The PDK used here is ASAP7 with modified .lib files: the timing, capacitance and power values were changed, while the .lef, .gds and wire RC files are unchanged. All results below are for the modified .lib, and differ from what the original PDK gives.

<file path="config.mk">
export PLATFORM = asap7
export DESIGN_NAME = e203_exu_irbuf
export DESIGN_NICKNAME = d
export VERILOG_FILES = /design/src/rtl/e203_exu_irbuf.sv
export SDC_FILE = /design/constraint.sdc
export NUM_CORES = 1
export LEC_CHECK = 0
export ABC_AREA = 1
export BUFFER_PORTS_ARGS = -buffer_cell BUFx4_ASAP7_75t_R
export CORE_MARGIN = 1.2
export CORE_UTILIZATION = 30
export CORNER = WC
export CTS_BUF_LIST = BUFx2_ASAP7_75t_R BUFx4_ASAP7_75t_R BUFx8_ASAP7_75t_R
export CTS_CLUSTER_SIZE = 14
export DETAILED_ROUTE_END_ITERATION = 16
export PLACE_DENSITY_LB_ADDON = 0.05
export SLEW_MARGIN = 20
export SYNTH_ARGS = -nofsm -noshare
export SYNTH_HDL_FRONTEND = slang
export SYNTH_SLANG_ARGS = --single-unit
export WC_NLDM_LIB_FILES = /design/modified/asap7sc7p5t_AO_RVT_SS_nldm_211120.lib /design/modified/asap7sc7p5t_INVBUF_RVT_SS_nldm_220122.lib /design/modified/asap7sc7p5t_OA_RVT_SS_nldm_211120.lib /design/modified/asap7sc7p5t_SIMPLE_RVT_SS_nldm_211120.lib /design/modified/asap7sc7p5t_SEQ_RVT_SS_nldm_220123.lib
</file>
<file path="constraint.sdc">
# times in ps, capacitances in fF
create_clock -name clk -period 515 [get_ports clk]
set_input_delay 103 -clock clk [delete_from_list [all_inputs] [get_ports clk]]
set_output_delay 103 -clock clk [all_outputs]
set_load 3 [all_outputs]
</file>
<file path="src/rtl/e203_exu_irbuf.sv">
// e203_exu_irbuf: in-order instruction buffer between the IFU and the decoder.
// Configuration macro: E203_IRBUF_2DEPTH_EN
//   defined   -> two entries, ifu_o_ready depends only on registered occupancy
//   undefined -> one entry, ifu_o_ready also opens when decode pops this cycle
// Payload leaves from registers only; nothing on ifu_o_* reaches ir_o_* in the same cycle.
module e203_exu_irbuf (
  input  logic        clk,
  input  logic        rst,
  input  logic        ifu_o_valid,
  output logic        ifu_o_ready,
  input  logic [31:0] ifu_o_ir,
  input  logic [31:0] ifu_o_pc,
  input  logic        ifu_o_prdt_taken,
  input  logic        ifu_o_misalgn,
  input  logic        ifu_o_buserr,
  input  logic        ifu_o_muldiv_b2b,
  input  logic        pipe_flush_req,
  output logic        ir_o_valid,
  input  logic        ir_o_ready,
  output logic [31:0] ir_o_instr,
  output logic [31:0] ir_o_pc,
  output logic        ir_o_prdt_taken,
  output logic        ir_o_misalgn,
  output logic        ir_o_buserr,
  output logic        ir_o_muldiv_b2b
);

  localparam int INSTR_SIZE = 32;
  localparam int PC_SIZE    = 32;
`ifdef E203_IRBUF_2DEPTH_EN
  localparam int DEPTH = 2;
`else
  localparam int DEPTH = 1;
`endif

  // One buffered instruction with the sideband flags that travel with it.
  typedef struct packed {
    logic [INSTR_SIZE-1:0] ir;
    logic [PC_SIZE-1:0]    pc;
    logic                  prdt_taken;
    logic                  misalgn;
    logic                  buserr;
    logic                  muldiv_b2b;
  } entry_t;

  entry_t     ent_q [DEPTH];
  entry_t     ent_d [DEPTH];
  logic [1:0] count_q;
  logic [1:0] count_d;
`ifdef E203_IRBUF_2DEPTH_EN
  logic       wptr_q;
  logic       wptr_d;
  logic       rptr_q;
  logic       rptr_d;
`endif

  entry_t     in_s;
  entry_t     head_s;
  logic       push_s;
  logic       pop_s;

  // Handshakes, head selection and the payload presented to decode.
  always_comb begin
    in_s = {ifu_o_ir, ifu_o_pc, ifu_o_prdt_taken, ifu_o_misalgn,
            ifu_o_buserr, ifu_o_muldiv_b2b};
`ifdef E203_IRBUF_2DEPTH_EN
    ifu_o_ready = (count_q < 2'd2);
    head_s      = ent_q[rptr_q];
`else
    ifu_o_ready = (count_q == 2'd0) | ir_o_ready;
    head_s      = ent_q[0];
`endif
    ir_o_valid      = (count_q != 2'd0) & ~pipe_flush_req;
    push_s          = ifu_o_valid & ifu_o_ready & ~pipe_flush_req;
    pop_s           = ir_o_valid & ir_o_ready;
    ir_o_instr      = head_s.ir;
    ir_o_pc         = head_s.pc;
    ir_o_prdt_taken = head_s.prdt_taken;
    ir_o_misalgn    = head_s.misalgn;
    ir_o_buserr     = head_s.buserr;
    ir_o_muldiv_b2b = head_s.muldiv_b2b;
  end

  // Next occupancy, pointers and entry contents; a flush empties the
  // buffer but leaves the payload registers untouched.
  always_comb begin
    for (int i = 0; i < DEPTH; i++) begin
      ent_d[i] = ent_q[i];
    end
    count_d = count_q;
`ifdef E203_IRBUF_2DEPTH_EN
    wptr_d = wptr_q;
    rptr_d = rptr_q;
`endif
    if (pipe_flush_req) begin
      count_d = 2'd0;
`ifdef E203_IRBUF_2DEPTH_EN
      wptr_d = 1'b0;
      rptr_d = 1'b0;
`endif
    end else begin
      if (push_s) begin
`ifdef E203_IRBUF_2DEPTH_EN
        ent_d[wptr_q] = in_s;
        wptr_d        = ~wptr_q;
`else
        ent_d[0] = in_s;
`endif
      end else begin
`ifdef E203_IRBUF_2DEPTH_EN
        wptr_d = wptr_q;
`else
        ent_d[0] = ent_q[0];
`endif
      end
`ifdef E203_IRBUF_2DEPTH_EN
      if (pop_s) begin
        rptr_d = ~rptr_q;
      end else begin
        rptr_d = rptr_q;
      end
`endif
      count_d = count_q + {1'b0, push_s} - {1'b0, pop_s};
    end
  end

  // State registers with asynchronous clear of occupancy, pointers and payload.
  always_ff @(posedge clk or posedge rst) begin
    if (rst) begin
      count_q <= 2'd0;
      for (int i = 0; i < DEPTH; i++) begin
        ent_q[i] <= '0;
      end
`ifdef E203_IRBUF_2DEPTH_EN
      wptr_q <= 1'b0;
      rptr_q <= 1'b0;
`endif
    end else begin
      count_q <= count_d;
      for (int i = 0; i < DEPTH; i++) begin
        ent_q[i] <= ent_d[i];
      end
`ifdef E203_IRBUF_2DEPTH_EN
      wptr_q <= wptr_d;
      rptr_q <= rptr_d;
`endif
    end
  end

endmodule
</file>
<file path="asap7_excerpts/config.mk">
# Excerpt of asap7/config.mk
# A value set with ?= is a default, which the design's own settings replace.
export DONT_USE_CELLS          = *x1p*_ASAP7* *xp*_ASAP7*
export DONT_USE_CELLS          += SDF* ICG*
export IO_PLACER_H             ?= M4
export IO_PLACER_V             ?= M5
export MIN_ROUTING_LAYER       ?= M2
export MIN_CLK_ROUTING_LAYER   ?= M4
export MAX_ROUTING_LAYER       ?= M7
</file>
<file path="asap7_excerpts/tech.lef">
# Excerpt of asap7/lef/asap7_tech_1x_201209.lef
LAYER M2
  TYPE ROUTING ;
  DIRECTION HORIZONTAL ;
  WIDTH 0.018 ;
  PITCH 0.045 0.036 ;
END M2
LAYER M3
  TYPE ROUTING ;
  DIRECTION VERTICAL ;
  PITCH 0.036 ;
  WIDTH 0.018 ;
END M3
LAYER M4
  TYPE ROUTING ;
  DIRECTION HORIZONTAL ;
  PITCH 0.048 ;
  WIDTH 0.024 ;
END M4
LAYER M5
  TYPE ROUTING ;
  DIRECTION VERTICAL ;
  PITCH 0.048 ;
  WIDTH 0.024 ;
END M5
LAYER M6
  TYPE ROUTING ;
  DIRECTION HORIZONTAL ;
  PITCH 0.064 ;
  WIDTH 0.032 ;
END M6
LAYER M7
  TYPE ROUTING ;
  DIRECTION VERTICAL ;
  PITCH 0.064 ;
  WIDTH 0.032 ;
  TYPE ROUTING ;
  DIRECTION VERTICAL ;
END M7
# Excerpt of asap7/lef/asap7sc7p5t_28_R_1x_220121a.lef
SITE asap7sc7p5t
  CLASS CORE ;
  SIZE 0.054 BY 0.270 ;
END asap7sc7p5t
</file>
<file path="asap7_excerpts/setRC.tcl">
# Excerpt of asap7/setRC.tcl
# kohm/um and fF/um, for estimates until the routed wires are extracted.
set_layer_rc -layer M2 -resistance 4.62311E-02 -capacitance 1.84542E-01
set_layer_rc -layer M3 -resistance 3.63251E-02 -capacitance 1.53955E-01
set_layer_rc -layer M4 -resistance 2.03083E-02 -capacitance 1.89434E-01
set_layer_rc -layer M5 -resistance 1.93005E-02 -capacitance 1.71593E-01
set_layer_rc -layer M6 -resistance 1.18619E-02 -capacitance 1.76146E-01
set_layer_rc -layer M7 -resistance 1.25311E-02 -capacitance 1.47030E-01
set_wire_rc -signal -resistance 3.23151E-02 -capacitance 1.73323E-01
set_wire_rc -clock -resistance 5.13971E-02 -capacitance 1.44549E-01
</file>
<file path="asap7_excerpts/modified/cells.lib">
/* modified .lib: these are not the original PDK's values */
/* Excerpt of the modified library that the flow read. Cells: for some kinds of gate, the type with
   the most total area after synthesis of the first run. Some cells of the worst setup path after
   synthesis of the first run are included. Some of that path's arcs have their delay table, with
   only the index points near the path's slews and loads. Where several tables fit an arc's edges,
   the slowest sets its delay; tables that set no delay on this path are left out. Further tables
   are examples, with their first few index points only. All files have the units and conditions of
   the first. Everything else is left out. */
/* /design/modified/asap7sc7p5t_AO_RVT_SS_nldm_211120.lib (modified) */
library (asap7sc7p5t_AO_RVT_SS_nldm_211120) {
  delay_model : table_lookup;
  capacitive_load_unit (1,ff);
  leakage_power_unit : "1pW";
  time_unit : "1ps";
  voltage_unit : "1V";
  nom_voltage : 0.63;
  lu_table_template (delay_template_7x7_x1) {
    variable_1 : input_net_transition;
    variable_2 : total_output_net_capacitance;
  }
  power_lut_template (power_template_7x7_x1) {
    variable_1 : input_transition_time;
    variable_2 : total_output_net_capacitance;
  }
  cell (AO21x1_ASAP7_75t_R) {
    area : 0.08748;
    pin (Y) {
      direction : output;
      function : "(A1 * A2) + (B)";
      timing () {
        related_pin : "A2";
        timing_sense : positive_unate;
        timing_type : combinational;
        cell_fall (delay_template_7x7_x1) {
          index_1 ("20, 40, 80");
          index_2 ("0.72, 1.44");
          values ( \
            "34.0095, 38.7674", \
            "39.9903, 44.6852", \
            "48.1492, 53.2227" \
          );
        }
      }
    }
    pin (A1) {
      direction : input;
      capacitance : 0.349864;
      rise_capacitance : 0.349864;
      fall_capacitance : 0.344801;
    }
    pin (A2) {
      direction : input;
      capacitance : 0.359211;
      rise_capacitance : 0.35905;
      fall_capacitance : 0.359211;
    }
    pin (B) {
      direction : input;
      capacitance : 0.359816;
      rise_capacitance : 0.357232;
      fall_capacitance : 0.359816;
    }
  }
  cell (AOI21x1_ASAP7_75t_R) {
    area : 0.11664;
    leakage_power () {
      value : 2297.14;
    }
    pin (Y) {
      direction : output;
      function : "(!A1 * !B) + (!A2 * !B)";
      timing () {
        related_pin : "B";
        timing_sense : negative_unate;
        timing_type : combinational;
        when : "(A1 * !A2)";
        cell_rise (delay_template_7x7_x1) {
          index_1 ("10, 20");
          index_2 ("0.36, 0.72, 1.44");
          values ( \
            "14.5955, 17.1448, 22.0885", \
            "17.7491, 20.2584, 25.1577" \
          );
        }
      }
      internal_power () {
        related_pin : "B";
        when : "(!A1 * !A2)";
        rise_power (power_template_7x7_x1) {
          index_1 ("5, 10");
          index_2 ("0.36, 0.72, 1.44");
          values ( \
            "0.122398, 0.123896, 0.125354", \
            "0.120288, 0.121083, 0.123146" \
          );
        }
      }
    }
    pin (A1) {
      direction : input;
      capacitance : 0.700026;
      rise_capacitance : 0.694151;
      fall_capacitance : 0.700026;
    }
    pin (A2) {
      direction : input;
      capacitance : 0.602039;
      rise_capacitance : 0.602039;
      fall_capacitance : 0.60051;
    }
    pin (B) {
      direction : input;
      capacitance : 0.725118;
      rise_capacitance : 0.725118;
      fall_capacitance : 0.723683;
    }
  }
}
/* /design/modified/asap7sc7p5t_INVBUF_RVT_SS_nldm_220122.lib (modified) */
library (asap7sc7p5t_INVBUF_RVT_SS_nldm_211120) {
  lu_table_template (delay_template_7x7_x1) {
    variable_1 : input_net_transition;
    variable_2 : total_output_net_capacitance;
  }
  cell (BUFx3_ASAP7_75t_R) {
    area : 0.08748;
    pin (Y) {
      direction : output;
      function : "A";
      timing () {
        related_pin : "A";
        timing_sense : positive_unate;
        timing_type : combinational;
        cell_fall (delay_template_7x7_x1) {
          index_1 ("5, 10, 20");
          index_2 ("1.44, 2.88, 5.76, 11.52");
          values ( \
            "25.0675, 28.47, 34.1901, 44.2596", \
            "26.6963, 30.1167, 35.8134, 45.9057", \
            "30.3873, 33.8111, 39.5217, 49.6224" \
          );
        }
      }
    }
    pin (A) {
      direction : input;
      capacitance : 0.552445;
      rise_capacitance : 0.552397;
      fall_capacitance : 0.552445;
    }
  }
  cell (BUFx4f_ASAP7_75t_R) {
    area : 0.11664;
    leakage_power () {
      value : 4790.2;
    }
    pin (Y) {
      direction : output;
      function : "A";
      timing () {
        related_pin : "A";
        timing_sense : positive_unate;
        timing_type : combinational;
        cell_rise (delay_template_7x7_x1) {
          index_1 ("40, 80, 160");
          index_2 ("5.76, 11.52");
          values ( \
            "41.0926, 50.7609", \
            "50.9003, 60.7143", \
            "64.7752, 74.7636" \
          );
        }
      }
    }
    pin (A) {
      direction : input;
      capacitance : 0.891695;
      rise_capacitance : 0.891695;
      fall_capacitance : 0.890948;
    }
  }
  cell (INVx1_ASAP7_75t_R) {
    area : 0.04374;
    leakage_power () {
      value : 1407.24;
    }
    pin (Y) {
      direction : output;
      function : "!A";
      timing () {
        related_pin : "A";
        timing_sense : negative_unate;
        timing_type : combinational;
        cell_rise (delay_template_7x7_x1) {
          index_1 ("5, 10, 20");
          index_2 ("0.72, 1.44");
          values ( \
            "16.8913, 24.8596", \
            "19.8994, 27.9227", \
            "25.857, 34.049" \
          );
        }
      }
    }
    pin (A) {
      direction : input;
      capacitance : 0.376198;
      rise_capacitance : 0.376198;
      fall_capacitance : 0.375773;
    }
  }
}
/* /design/modified/asap7sc7p5t_OA_RVT_SS_nldm_211120.lib (modified) */
library (asap7sc7p5t_OA_RVT_SS_nldm_211120) {
  lu_table_template (delay_template_7x7_x1) {
    variable_1 : input_net_transition;
    variable_2 : total_output_net_capacitance;
  }
  cell (OAI21x1_ASAP7_75t_R) {
    area : 0.11664;
    leakage_power () {
      value : 2825.63;
    }
    pin (Y) {
      direction : output;
      function : "(!A1 * !A2) + (!B)";
      timing () {
        related_pin : "A1";
        timing_sense : negative_unate;
        timing_type : combinational;
        cell_rise (delay_template_7x7_x1) {
          index_1 ("5, 10");
          index_2 ("0.72, 1.44");
          values ( \
            "15.2632, 19.9862", \
            "16.6881, 21.3887" \
          );
        }
      }
    }
    pin (A1) {
      direction : input;
      capacitance : 1.00768;
      rise_capacitance : 1.00768;
      fall_capacitance : 0.99811;
    }
    pin (A2) {
      direction : input;
      capacitance : 0.85688;
      rise_capacitance : 0.85688;
      fall_capacitance : 0.855049;
    }
    pin (B) {
      direction : input;
      capacitance : 1.14421;
      rise_capacitance : 1.14331;
      fall_capacitance : 1.14421;
    }
  }
}
/* /design/modified/asap7sc7p5t_SIMPLE_RVT_SS_nldm_211120.lib (modified) */
library (asap7sc7p5t_SIMPLE_RVT_SS_nldm_211120) {
  lu_table_template (delay_template_7x7_x1) {
    variable_1 : input_net_transition;
    variable_2 : total_output_net_capacitance;
  }
  power_lut_template (power_template_7x7_x1) {
    variable_1 : input_transition_time;
    variable_2 : total_output_net_capacitance;
  }
  cell (NAND2x1_ASAP7_75t_R) {
    area : 0.08748;
    leakage_power () {
      value : 2029.6;
    }
    pin (Y) {
      direction : output;
      function : "(!A) + (!B)";
    }
    pin (A) {
      direction : input;
      capacitance : 0.601184;
      rise_capacitance : 0.601184;
      fall_capacitance : 0.580073;
    }
    pin (B) {
      direction : input;
      capacitance : 0.600889;
      rise_capacitance : 0.600829;
      fall_capacitance : 0.600889;
    }
  }
  cell (NAND2x2_ASAP7_75t_R) {
    area : 0.1458;
    pin (Y) {
      direction : output;
      function : "(!A) + (!B)";
      timing () {
        related_pin : "B";
        timing_sense : negative_unate;
        timing_type : combinational;
        cell_rise (delay_template_7x7_x1) {
          index_1 ("20, 40");
          index_2 ("5.76, 11.52");
          values ( \
            "35.6262, 56.3729", \
            "43.8281, 64.4576" \
          );
        }
      }
    }
    pin (A) {
      direction : input;
      capacitance : 1.16429;
      rise_capacitance : 1.16429;
      fall_capacitance : 1.12471;
    }
    pin (B) {
      direction : input;
      capacitance : 1.24212;
      rise_capacitance : 1.24212;
      fall_capacitance : 1.24062;
    }
  }
  cell (NOR2x1_ASAP7_75t_R) {
    area : 0.08748;
    leakage_power () {
      value : 2880.89;
    }
    pin (Y) {
      direction : output;
      function : "(!A * !B)";
      timing () {
        related_pin : "B";
        timing_sense : negative_unate;
        timing_type : combinational;
        cell_fall (delay_template_7x7_x1) {
          index_1 ("20, 40, 80");
          index_2 ("0.72, 1.44");
          values ( \
            "14.8409, 18.5098", \
            "19.7738, 24.7696", \
            "26.7781, 33.8119" \
          );
        }
      }
      internal_power () {
        related_pin : "B";
        rise_power (power_template_7x7_x1) {
          index_1 ("5, 10, 20");
          index_2 ("0.72, 1.44");
          values ( \
            "0.132507, 0.134435", \
            "0.128954, 0.131267", \
            "0.126088, 0.12797" \
          );
        }
      }
    }
    pin (A) {
      direction : input;
      capacitance : 0.73336;
      rise_capacitance : 0.712212;
      fall_capacitance : 0.73336;
    }
    pin (B) {
      direction : input;
      capacitance : 0.74541;
      rise_capacitance : 0.74541;
      fall_capacitance : 0.744066;
    }
  }
  cell (TIEHIx1_ASAP7_75t_R) {
    area : 0.04374;
    leakage_power () {
      value : 2.77616;
    }
    pin (H) {
      direction : output;
      function : "1";
    }
  }
}
/* /design/modified/asap7sc7p5t_SEQ_RVT_SS_nldm_220123.lib (modified) */
library (asap7sc7p5t_SEQ_RVT_SS_nldm_220123) {
  lu_table_template (delay_template_7x7) {
    variable_1 : input_net_transition;
    variable_2 : total_output_net_capacitance;
  }
  power_lut_template (passive_power_template_7x1) {
    variable_1 : input_transition_time;
  }
  cell (DFFASRHQNx1_ASAP7_75t_R) {
    area : 0.37908;
    leakage_power () {
      value : 6046.63;
    }
    pin (QN) {
      direction : output;
      function : "IQN";
      timing () {
        related_pin : "CLK";
        timing_sense : non_unate;
        timing_type : rising_edge;
        cell_fall (delay_template_7x7) {
          index_1 ("5, 10");
          index_2 ("0.72, 1.44, 2.88");
          values ( \
            "85.9695, 95.9773, 111.167", \
            "87.9298, 97.9602, 113.153" \
          );
        }
      }
    }
    pin (CLK) {
      direction : input;
      capacitance : 0.351525;
      rise_capacitance : 0.351525;
      fall_capacitance : 0.351051;
      internal_power () {
        when : "(!D * !RESETN * !SETN * !QN)";
        rise_power (passive_power_template_7x1) {
          index_1 ("5, 10, 20");
          values ( \
            "0.159201, 0.158022, 0.156155" \
          );
        }
      }
    }
    pin (D) {
      direction : input;
      capacitance : 0.427527;
      rise_capacitance : 0.427527;
      fall_capacitance : 0.422571;
    }
    pin (RESETN) {
      direction : input;
      capacitance : 0.57026;
      rise_capacitance : 0.57026;
      fall_capacitance : 0.567863;
    }
    pin (SETN) {
      direction : input;
      capacitance : 0.831392;
      rise_capacitance : 0.831392;
      fall_capacitance : 0.830979;
    }
    ff (IQN,IQNN) {
      clear : "!SETN";
      clocked_on : "CLK";
      next_state : "!D";
      preset : "!RESETN";
    }
  }
}
</file>
(results with the modified .lib)
* Word level (Yosys, flattened, before mapping)
Cells that the tools add are included.
** Word-level totals
- Register bits after elaboration :: 70
** Operators by class
- Add/sub/neg operators :: 2
- Muxes and demuxes :: 1
- Bitwise operators :: 6
- Reduce and logical (&&, ||, !) cells :: 3
** Operators with widths (count)
- $and 1x1->1 :: 4
- $add 2x1->2 :: 1
- $logic_not 2->1 :: 1
- $mux 2 :: 1
- $reduce_and 2->1 :: 1
- $reduce_bool 2->1 :: 1
- $sub 2x1->2 :: 1
- $not 1->1 :: 1
- $or 1x1->1 :: 1

* Logic depth before layout (Yosys ltp)
Gate-level depths: netlist of the first run.
- Word-level depth :: 7
- Gate-level depth with buffers :: 6
- Depth with buffers taken out :: 6

* Worst setup path after synthesis of the first run
Ideal clock, no wire load.
- Kind :: flip-flop to flip-flop
- Start :: reg count_q[0]
- End :: reg ent_q (netlist bit ir_o_instr[0])
- Library setup time :: 39.7 ps
- Arrival :: 318.8 ps
- Required time :: 475.3 ps
- Path slack :: 156.6 ps
- Stages on the path, launching flop included :: 7
- Path through :: DFFASRHQNx1 -> AO21x1 -> BUFx3 -> NAND2x2 -> BUFx4f -> NOR2x1 -> AOI21x1
** On the way
- Cells in the longest elaborated chain, start to end :: 5
** Ends and longest elaborated chain
- start: declaration :: RTL line 48 : logic [1:0] count_q;
- start signal: assignment :: RTL line 139 : count_q <= count_d;
- $logic_not 2->1 :: RTL line 70 : ifu_o_ready = (count_q == 2'd0) | ir_o_ready;
- $or 1x1->1 :: RTL line 70
- net ifu_o_ready :: RTL line 10 : output logic ifu_o_ready,
- $and 1x1->1 (2 in series) :: RTL line 74 : push_s = ifu_o_valid & ifu_o_ready & ~pipe_flush_req;
- $reduce_and 2->1 (no source line)
- end signal: indexed assignment :: RTL line 141 : ent_q[i] <= ent_d[i];
- end: declaration :: RTL line 46 : entry_t ent_q [DEPTH];
The timed path passes the listed nets, and every way through them passes these cells.
A chain may end at the register's enable or synchronous reset.

* Final worst setup path of the first run
- Start :: reg count_q[0]
- End :: out ifu_o_ready
** On the way
- Cells in the longest elaborated chain, start to end :: 2
** Ends and longest elaborated chain (RTL line)
- $logic_not 2->1 :: 70
- $or 1x1->1 :: 70
- end: declaration :: 10
No other way between the ends.

* Cells and area after synthesis of the first run, for the excerpt's cell types
** Instances and area
- DFFASRHQNx1 :: count 70, total area 26.536 um^2
- AOI21x1 :: count 70, total area 8.165 um^2
- NOR2x1 :: count 72, total area 6.299 um^2
- INVx1 :: count 74, total area 3.237 um^2
- BUFx4f :: count 7, total area 0.816 um^2
- NAND2x1 :: count 3, total area 0.262 um^2
- NAND2x2 :: count 1, total area 0.146 um^2
- OAI21x1 :: count 1, total area 0.117 um^2
- AO21x1 :: count 1, total area 0.087 um^2
- BUFx3 :: count 1, total area 0.087 um^2
- TIEHIx1 :: count 1, total area 0.044 um^2
- other types (3) :: count 8, total area 1.050 um^2
- all cells :: count 309, total area 46.846 um^2

* Slew, load and delay along the worst setup path after synthesis of the first run
Ideal clock, no wire load.
** Start of the path
- Kind :: flip-flop to flip-flop
- Launch clock arrival :: 0.0 ps
** Arc by arc
- DFFASRHQNx1 :: arc CLK to QN, edge in and out rise to fall, slew at the input 0.0 ps, fanout 5, load capacitance 2.63 fF, cell delay 106.6 ps
- AO21x1 :: arc A2 to Y, edge in and out fall to fall, slew at the input 61.5 ps, fanout 1, load capacitance 0.55 fF, cell delay 43.2 ps
- BUFx3 :: arc A to Y, edge in and out fall to fall, slew at the input 15.6 ps, fanout 2, load capacitance 4.24 fF, cell delay 34.9 ps
- NAND2x2 :: arc B to Y, edge in and out fall to rise, slew at the input 21.8 ps, fanout 10, load capacitance 8.25 fF, cell delay 45.3 ps
- BUFx4f :: arc A to Y, edge in and out rise to rise, slew at the input 77.4 ps, fanout 10, load capacitance 7.45 fF, cell delay 53.1 ps
- NOR2x1 :: arc B to Y, edge in and out rise to fall, slew at the input 34.3 ps, fanout 1, load capacitance 0.72 fF, cell delay 18.4 ps
- AOI21x1 :: arc B to Y, edge in and out fall to rise, slew at the input 16.8 ps, fanout 1, load capacitance 0.43 fF, cell delay 17.2 ps
** End of the path
- Arrival :: 318.8 ps
- Required time :: 475.3 ps
- Path slack :: 156.6 ps

(results with the modified .lib)
==> results of run 1 <==
[layout make-up]
class	instances	area (um^2)	share of cell area [%]
sequential	70	26.5	39.5
multi-input combinational	149	15.3	22.7
timing repair buffer	147	15.1	22.5
inverter	74	3.28	4.88
tie	70	3.06	4.55
tap	90	2.62	3.90
clock buffer	9	0.919	1.37
clock inverter	7	0.467	0.694
[cell usage in the layout (no fill, tap or decap), drive strengths merged]
cell type and count:
NAND2 4, NOR2 72, AOI211 1, AOI21 70, TIEHI 70, DFFASRHQN 70, BUF 156, OAI21 1
INV 81, AO21 1
[through the flow]
step / hold WS (ps) / setup WS, ps / cells / power, mW
2_1_floorplan: 79.4 / 157 / 378 / 0.164
3_3_place_gp: 81.4 / 116 / 600 / 0.213
3_5_place_dp: 82.4 / 116 / 600 / 0.213
4_1_cts: 26.7 / 86.1 / 616 / 0.278
5_1_grt: 23.6 / 75.1 / 616 / 0.288
6_report: 31.6 / 94.2 / 616 / 0.273
[kinds of logic after synthesis]
family / Yosys count / synth area share (%)
other cells: 1 / 0.0934
flops: 70 / 56.6
simple gates: 76 / 14.3
compound gates: 73 / 18.2
buf+inv: 89 / 10.7
[worst max path at each step]
stage	start	endpoint	slack (ps)
after global placement	ifu_o_valid	ir_o_pc[6]	116
after CTS	count_q[0]	ifu_o_ready	86
final	count_q[0]	ifu_o_ready	94
after global routing	count_q[0]	ifu_o_ready	75
after detailed placement	ifu_o_valid	ir_o_instr[29]	116
after floorplan	count_q[0]	ir_o_instr[0]	157
[flip-flops by register name, indices dropped and copies added (netlist names)]
name	count
ir_o_buserr	1
ir_o_muldiv_b2b	1
ir_o_instr	32
ir_o_pc	32
ir_o_misalgn	1
ir_o_prdt_taken	1
count_q	2
[per-layer routing]
layer  up-vias  global-route usage (%)  share of wire, %
M1        1268                       -                 -
M2        1666                    11.5                36
M3         195                    9.91                43
M4          93                    3.19                11
M5           0                    4.21                10
M6           0                       0                 0
M7           -                       0                 0
[report_power, final]
part | internal, mW | switching [mW] | total [mW]
combinational | 0.0459 | 0.0492 | 0.0957
sequential | 0.103 | 0.0105 | 0.114
clock | 0.0261 | 0.0373 | 0.0634
==> results.yml, run 1 <==
place:
  placed_area_um2: 65.9
  hpwl_um: 770
  globalplace.congestion: 0.527
  portBuffers: 142
critical_path:
  cp.required_ps: 412
  reg2reg_from: "count_q[0]"
  arrival_ps: 318
  regToRegEndpoint: "ir_o_instr[18]"
  slowest_delay_ps: 124
  crit_family: "flip-flops"
  crit_buf_inv: 1
  worst-r2r-cell-count: 5
  cp-start-kind: "register"
  crit_cells: 2
  path_class: "register to output port"
  cp_cell_sequence: "AO21x1 -> BUFx4"
  cpMaxStageDelayCell: "DFFASRHQNx1"
  path_max_fanout: 5
  cp-end-kind: "output port"
  reg2reg_slack_ps: 127
layout:
  area_delta_synth_final_pct: 43.5
  final_core_util_pct: 44.6
  fillerInstances: 833
  drive_gt1_share_pct: 31.4
  final_nets: 594
  fin_area_um2: 67.2
  antenna_cells: 0
global_route:
  track_usage_pct: 5.78
  overflow: 0
  grt_pass1_wl_mm: 1.62
  grt_pass1_vias: 3259
  grt_start_max_net_pins: 71
logic_synthesis:
  ys_top_cells_by_area: "DFFASRHQNx1 57%, AOI21x1 17%, NOR2x1 13%"
  syn_area_um2: 46.8
  ys_seq_elements: 70
  synth_area_leader_cell: "DFFASRHQNx1"
  ys.flop_type: "DFFASRHQNx1"
  async_flop_share_pct: 100
  syn-instance-count: 309
  synth_commonest_cells: "74 x INVx1, 72 x NOR2x1, 70 x AOI21x1, 70 x DFFASRHQNx1, 7 x BUFx4f"
  ys_seq_area_share_pct: 56.6
  yosysUniqueCellTypes: 14
  ys_warn_count: 1
  synth_most_common_cell: "INVx1"
  syn_avg_cell_area_um2: 0.152
  netlist.area_leader.share_pct: 56.6
power_and_ir_drop:
  p_leak_nw: 938
  p_per_area_nw_per_um2: 4050
  ir_drop_mv: 0.915
routing:
  wl_per_cell_um: 1.59
  avgViaCountPerCell: 5.23
  initialDrtViolationCount: 54
  wl_m3_um: 421
  drcViolationCount: 0
  routed_wl_um: 982
  num_vias: 3222
  m2Wirelength_um: 357
  firstDrtPassIters: 4
  wl_m4_um: 104
  antenna_left: 0
timing:
  rsz0062_at_grt: "false"
  finalHoldViolations: 0
  setup_violations: 0
  worstMarginPinSlew_ps: 149
  fmax_ghz: 2.38
  slew_headroom_pct: 53.6
  setup_tns_ps: 0
  min_period_over_period_pct: 81.7
  fin_worst_skew_ps: 5.16
  fin_crit_ps: 421
  slew_viol_final: 0
clocking:
  clock_latency_ps: 89
  cts_setup_buffers: 0
  h-tree-depth: 3
  clk_path_buf_depth: 2
  hold_buffers: 0
  cts-root-buf: "BUFx4"
  path_clk_slew_ps: 31
  cts-resized-gates: 0
  cts_tree: "built"
  numCtsBuffers: 9
  clock_sinks: 70
floorplanning:
  rows: 45
  die_h_um: 14.9
  die_area_um2: 222
  die_w_um: 14.9
  start_util_pct: 31.0
  core_um2: 151
  ios: 143
run:
  maxCapViolations: 0
run_status:
  status: "finished clean"
min_path:
  whs_path_depth: 2
  hp-start: "pipe_flush_req"
  hp-class: "primary input to register"
  hold_end: "count_q[1]"
No activity file was read; power rests on OpenSTA's default activity.
==> run 2, diff against run 1 <==
Clock period 515 ps to 390 ps, I/O delays scaled along.
(results with the modified .lib)
==> run 2 against run 1 <==
  * First-iteration DRC count rose by 20%
  * Largest cell class unchanged
  * Utilization is 0.46 points higher
  * Highest routed layer unchanged
  * Setup slack worse by 73 ps
  * Sequential cell count is the same
  * Clock skew down 1.1 ps
  * Critical path depth is 1 higher
==> results.yml, run 2 (synthesized netlist as in run 1, its figures left out) <==
place:
  portBuffers: 142
  globalplace.congestion: 0.531
  placed_area_um2: 66.4
  hpwl_um: 813
layout:
  seq_area_um2: 26.5
  drive_gt1_share_pct: 32.2
  final_cell_mix: "150 x BUFx4, 74 x INVx1, 72 x NOR2x1"
  fillerInstances: 807
  final_nets: 602
  area_delta_synth_final_pct: 45.0
  multi_input_area_um2: 15.3
  fin_area_um2: 67.9
  final_common_cell: "BUFx4"
  antenna_cells: 0
critical_path:
  arrival_ps: 291
  worst-r2r-cell-count: 5
  cp-start-kind: "register"
  cp.required_ps: 312
  cp-end-kind: "output port"
  path_class: "register to output port"
  path_max_fanout: 3
clocking:
  cts_tree: "built"
  clock_sinks: 70
  numCtsBuffers: 9
  path_clk_slew_ps: 31
  cts-root-buf: "BUFx4"
  clock_latency_ps: 88
  clk_path_buf_depth: 2
  h-tree-depth: 3
timing:
  fmax_ghz: 2.71
  min_period_over_period_pct: 94.6
  rsz0062_at_grt: "false"
  setup_violations: 0
  worst_hold_slack_ps: 20.9
  fin_crit_ps: 369
  slew_viol_final: 0
  setup_tns_ps: 0
  worstMarginPinSlew_ps: 134
  finalHoldViolations: 0
  fin_worst_skew_ps: 4.07
  slew_headroom_pct: 58.0
routing:
  routed_wl_mm: 1.01
  avgViaCountPerCell: 5.24
  num_vias: 3270
  antenna_left: 0
  wl_per_cell_um: 1.62
  firstDrtPassIters: 4
  initialDrtViolationCount: 65
  drcViolationCount: 0
global_route:
  grt_pass1_vias: 3329
  grt_pass1_wl_mm: 1.66
  overflow: 0
  grt_start_max_net_pins: 45
  grt_util_m4_pct: 3.49
  use_m2_pct: 11.3
  busiest_layer: "M2"
  track_usage_pct: 5.90
  grt_util_m3_pct: 10.5
run_status:
  status: "finished clean"
power_and_ir_drop:
  p_leak_nw: 955
  design_power_total_mw: 0.361
  ir_drop_mv: 1.19
  p_per_area_nw_per_um2: 5320
min_path:
  hp-class: "primary input to register"
  whs_path_depth: 3
floorplanning:
  die_w_um: 14.9
  ios: 143
  die_area_um2: 222
  core_um2: 151
  die_h_um: 14.9
  start_util_pct: 31.0
  rows: 45
run:
  maxCapViolations: 0
==> run 2: cell type report <==
type                       count  share of cell area [%]
tie                           70                    4.51
clock buffer                   9                    1.35
multi-input combinational    149                    22.4
inverter                      74                    4.83
timing repair buffer         155                    23.3
tap                           90                    3.86
clock inverter                 7                   0.687
sequential                    70                    39.1
==> run 2: report_power, final <==
group	leakage [nW]	switching, mW	internal, mW	total (mW)
combinational	641	0.0659	0.0618	0.128
clock	31.5	0.0490	0.0345	0.0835
sequential	282	0.0134	0.136	0.149
==> run 2: metal layers <==
metal / vias up / wire length, um
M4: 86 / 106
M7: - / 0
M3: 182 / 445
M2: 1718 / 363
M1: 1284 / -
M6: 0 / 0
M5: 0 / 95
==> run 2: worst paths after layout <==
| path | from | end | slack (ps) |
|---|---|---|---|
| max in group asynchronous | rst | ir_o_pc[21] | 238 |
| min | ifu_o_ir[10] | ir_o_instr[10] | 21 |
| max reg2reg | count_q[0] | ir_o_pc[14] | 38 |
| min in group asynchronous | rst | ir_o_instr[9] | 29 |
| max | count_q[0] | ir_o_valid | 21 |
| min reg2reg | ir_o_pc[4] | ir_o_pc[4] | 81 |
==> run 2: what timing repair did <==
item / in CTS / in global routing
hold endpoints to repair: 0 / 1
endpoints found under the setup margin: 0 / 1
gates resized for setup: 0 / 1
setup buffers: 0 / 1
hold buffers: 0 / 1
==> run 2: per-stage QoR <==
| step | setup WS, ps | utilization [%] | instances |
|---|---|---|---|
| CTS | 7.63 | 44.9 | 622 |
| global placement | 20.8 | 44.0 | 606 |
| finish | 21.2 | 45.0 | 624 |
| floorplan | 31.6 | - | 378 |
| global route | 1.05 | 45.0 | 624 |
| detailed placement | 17.7 | 44.0 | 606 |
==> run 2: worst max-delay path: stages (launching register included) <==
cell and delay [ps]:
DFFASRHQNx1 101, BUFx3 40, AOI21x1 25, BUFx4f 35
==> run 3, diff against run 2 <==
Settings changed: CORE_ASPECT_RATIO set to 1.1.
(results with the modified .lib)
==> run 3 against run 2 <==
  * Sequential share of layout area about the same
  * Count of clock-buffer cells in the layout unchanged
  * Sequential power about the same
  * Cell area about the same
  * Via count up 0.80%
  * Clock skew up 1.4 ps
  * Worst hold slack worse by 13 ps
  * Final cell count up 0.48%
  * Die area about the same
  * Sequential cell count unchanged
  * Register-to-register slack worse by 13 ps
  * Critical endpoint unchanged
  * Highest routed layer unchanged
==> results.yml, run 3 (synthesized netlist as in run 1, its figures left out) <==
run_status:
  status: "finished clean"
timing:
  slew_viol_final: 0
  fmax_ghz: 2.66
  setup_violations: 0
  finalHoldViolations: 0
  worstMarginPinSlew_ps: 98.1
  min_period_over_period_pct: 96.4
  fin_worst_skew_ps: 5.51
  final.setup.worst_slack_ps: 14.2
  slew_headroom_pct: 69.4
  fin_crit_ps: 376
layout:
  area_delta_synth_final_pct: 45.1
  antenna_cells: 0
  fillerInstances: 842
  final_nets: 603
  final_common_cell: "BUFx4"
  final_cell_mix: "150 x BUFx4, 75 x INVx1, 72 x NOR2x1"
  drive_gt1_share_pct: 31.9
  fin_area_um2: 68.0
place:
  portBuffers: 142
  hpwl_um: 810
  globalplace.congestion: 0.529
  placed_area_um2: 66.7
  pre_cts_slack_ps: 8.52
routing:
  initialDrtViolationCount: 65
  wl_per_cell_um: 1.59
  firstDrtPassIters: 4
  drcViolationCount: 0
  avgViaCountPerCell: 5.26
  antenna_left: 0
  num_vias: 3296
  routed_wl_um: 995
floorplanning:
  core_um2: 150
  start_util_pct: 31.2
  rows: 47
  die_w_um: 14.3
  ios: 143
  die_area_um2: 222
  die_h_um: 15.5
clocking:
  clock_sinks: 70
  clock_latency_ps: 88
  path_clk_slew_ps: 30
  numCtsBuffers: 9
  cts_tree: "built"
  h-tree-depth: 3
  hold_buffers: 0
  clk_path_buf_depth: 2
  cts-root-buf: "BUFx4"
critical_path:
  worst-r2r-cell-count: 5
  path_max_fanout: 2
  arrival_ps: 298
  regToRegEndpoint: "ir_o_pc[28]"
  cp-start-kind: "register"
  cp-end-kind: "output port"
  reg2reg_from: "count_q[0]"
  cp.required_ps: 312
  reg2reg_slack_ps: 25
  path_class: "register to output port"
global_route:
  grt_pass1_wl_mm: 1.62
  overflow: 0
  grt_pass1_vias: 3257
  grt_start_max_net_pins: 38
  track_usage_pct: 5.74
min_path:
  hold_end: "count_q[1]"
  hp-start: "pipe_flush_req"
  hp-class: "primary input to register"
  whs_path_depth: 2
power_and_ir_drop:
  p_leak_nw: 952
  p_per_area_nw_per_um2: 5250
  ir_drop_mv: 1.17
run:
  maxCapViolations: 0
==> run 3: cell count changes in the layout (fill, tap and decap cells not counted) <==
cell   previous run  this run
INVx1            74        75
INVx4             3         1
INVx3             1         2
BUFx2             1         0
INVx2             3         1
BUFx3             9        11
==> run 3: worst max path at each step <==
stage                            from             to  cells past startpoint  slack, ps
final                      count_q[0]     ir_o_valid                      3         14
after global routing       count_q[0]     ir_o_valid                      3       -0.4
after CTS                  count_q[0]     ir_o_valid                      3        0.4
after detailed placement  ifu_o_valid    ir_o_pc[28]                      7          9
after global placement    ifu_o_valid    ir_o_pc[28]                      7         15
after floorplan            count_q[0]  ir_o_instr[0]                      6         32
==> run 3: final cells by class <==
cell class | count | area [um^2] | share of cell area (%)
flip-flops and latches | 70 | 26.5 | 39.0
repair buffers | 156 | 15.9 | 23.4
multi-input cells | 149 | 15.3 | 22.4
inverters | 74 | 3.28 | 4.83
tie cells | 70 | 3.06 | 4.50
well taps | 94 | 2.74 | 4.03
clock buffers | 9 | 0.919 | 1.35
clock inverters | 5 | 0.292 | 0.429
==> run 3: stage by stage <==
step	TNS, ps	instances	hold slack (ps)	util [%]	power, mW
finish	0	627	8.37	45.3	0.357
global route	-0.365	627	2.70	45.3	0.376
CTS	0	626	4.44	45.2	0.363
detailed placement	0	612	82.5	44.4	0.283
global placement	0	612	81.4	44.4	0.282
floorplan	0	378	67.3	-	0.216
==> run 3: what timing repair did <==
| item | CTS | global route |
|---|---|---|
| setup endpoints to repair | 0 | 1 |
| setup buffers | 0 | 1 |
| resized for setup | 0 | 1 |
==> run 3: worst max-delay path, cell delays in order, from the launching register on <==
cell	delay, ps
DFFASRHQNx1	107
BUFx3	40
AOI21x1	25
BUFx4f	36
==> run 3: power by group <==
part,leakage [nW],switching (mW),internal [mW]
Clock,25.9,0.0460,0.0333
Sequential,282,0.0136,0.136
Combinational,644,0.0657,0.0620
Total,952,0.125,0.231
==> run 3: metal layers <==
layer / up-vias / global-route usage (%) / wire length, um
M2: 1735 / 12.1 / 384
M1: 1284 / - / -
M7: - / 0 / 0
M3: 192 / 9.76 / 426
M6: 0 / 0 / 0
M4: 85 / 3.05 / 101
M5: 0 / 3.76 / 82
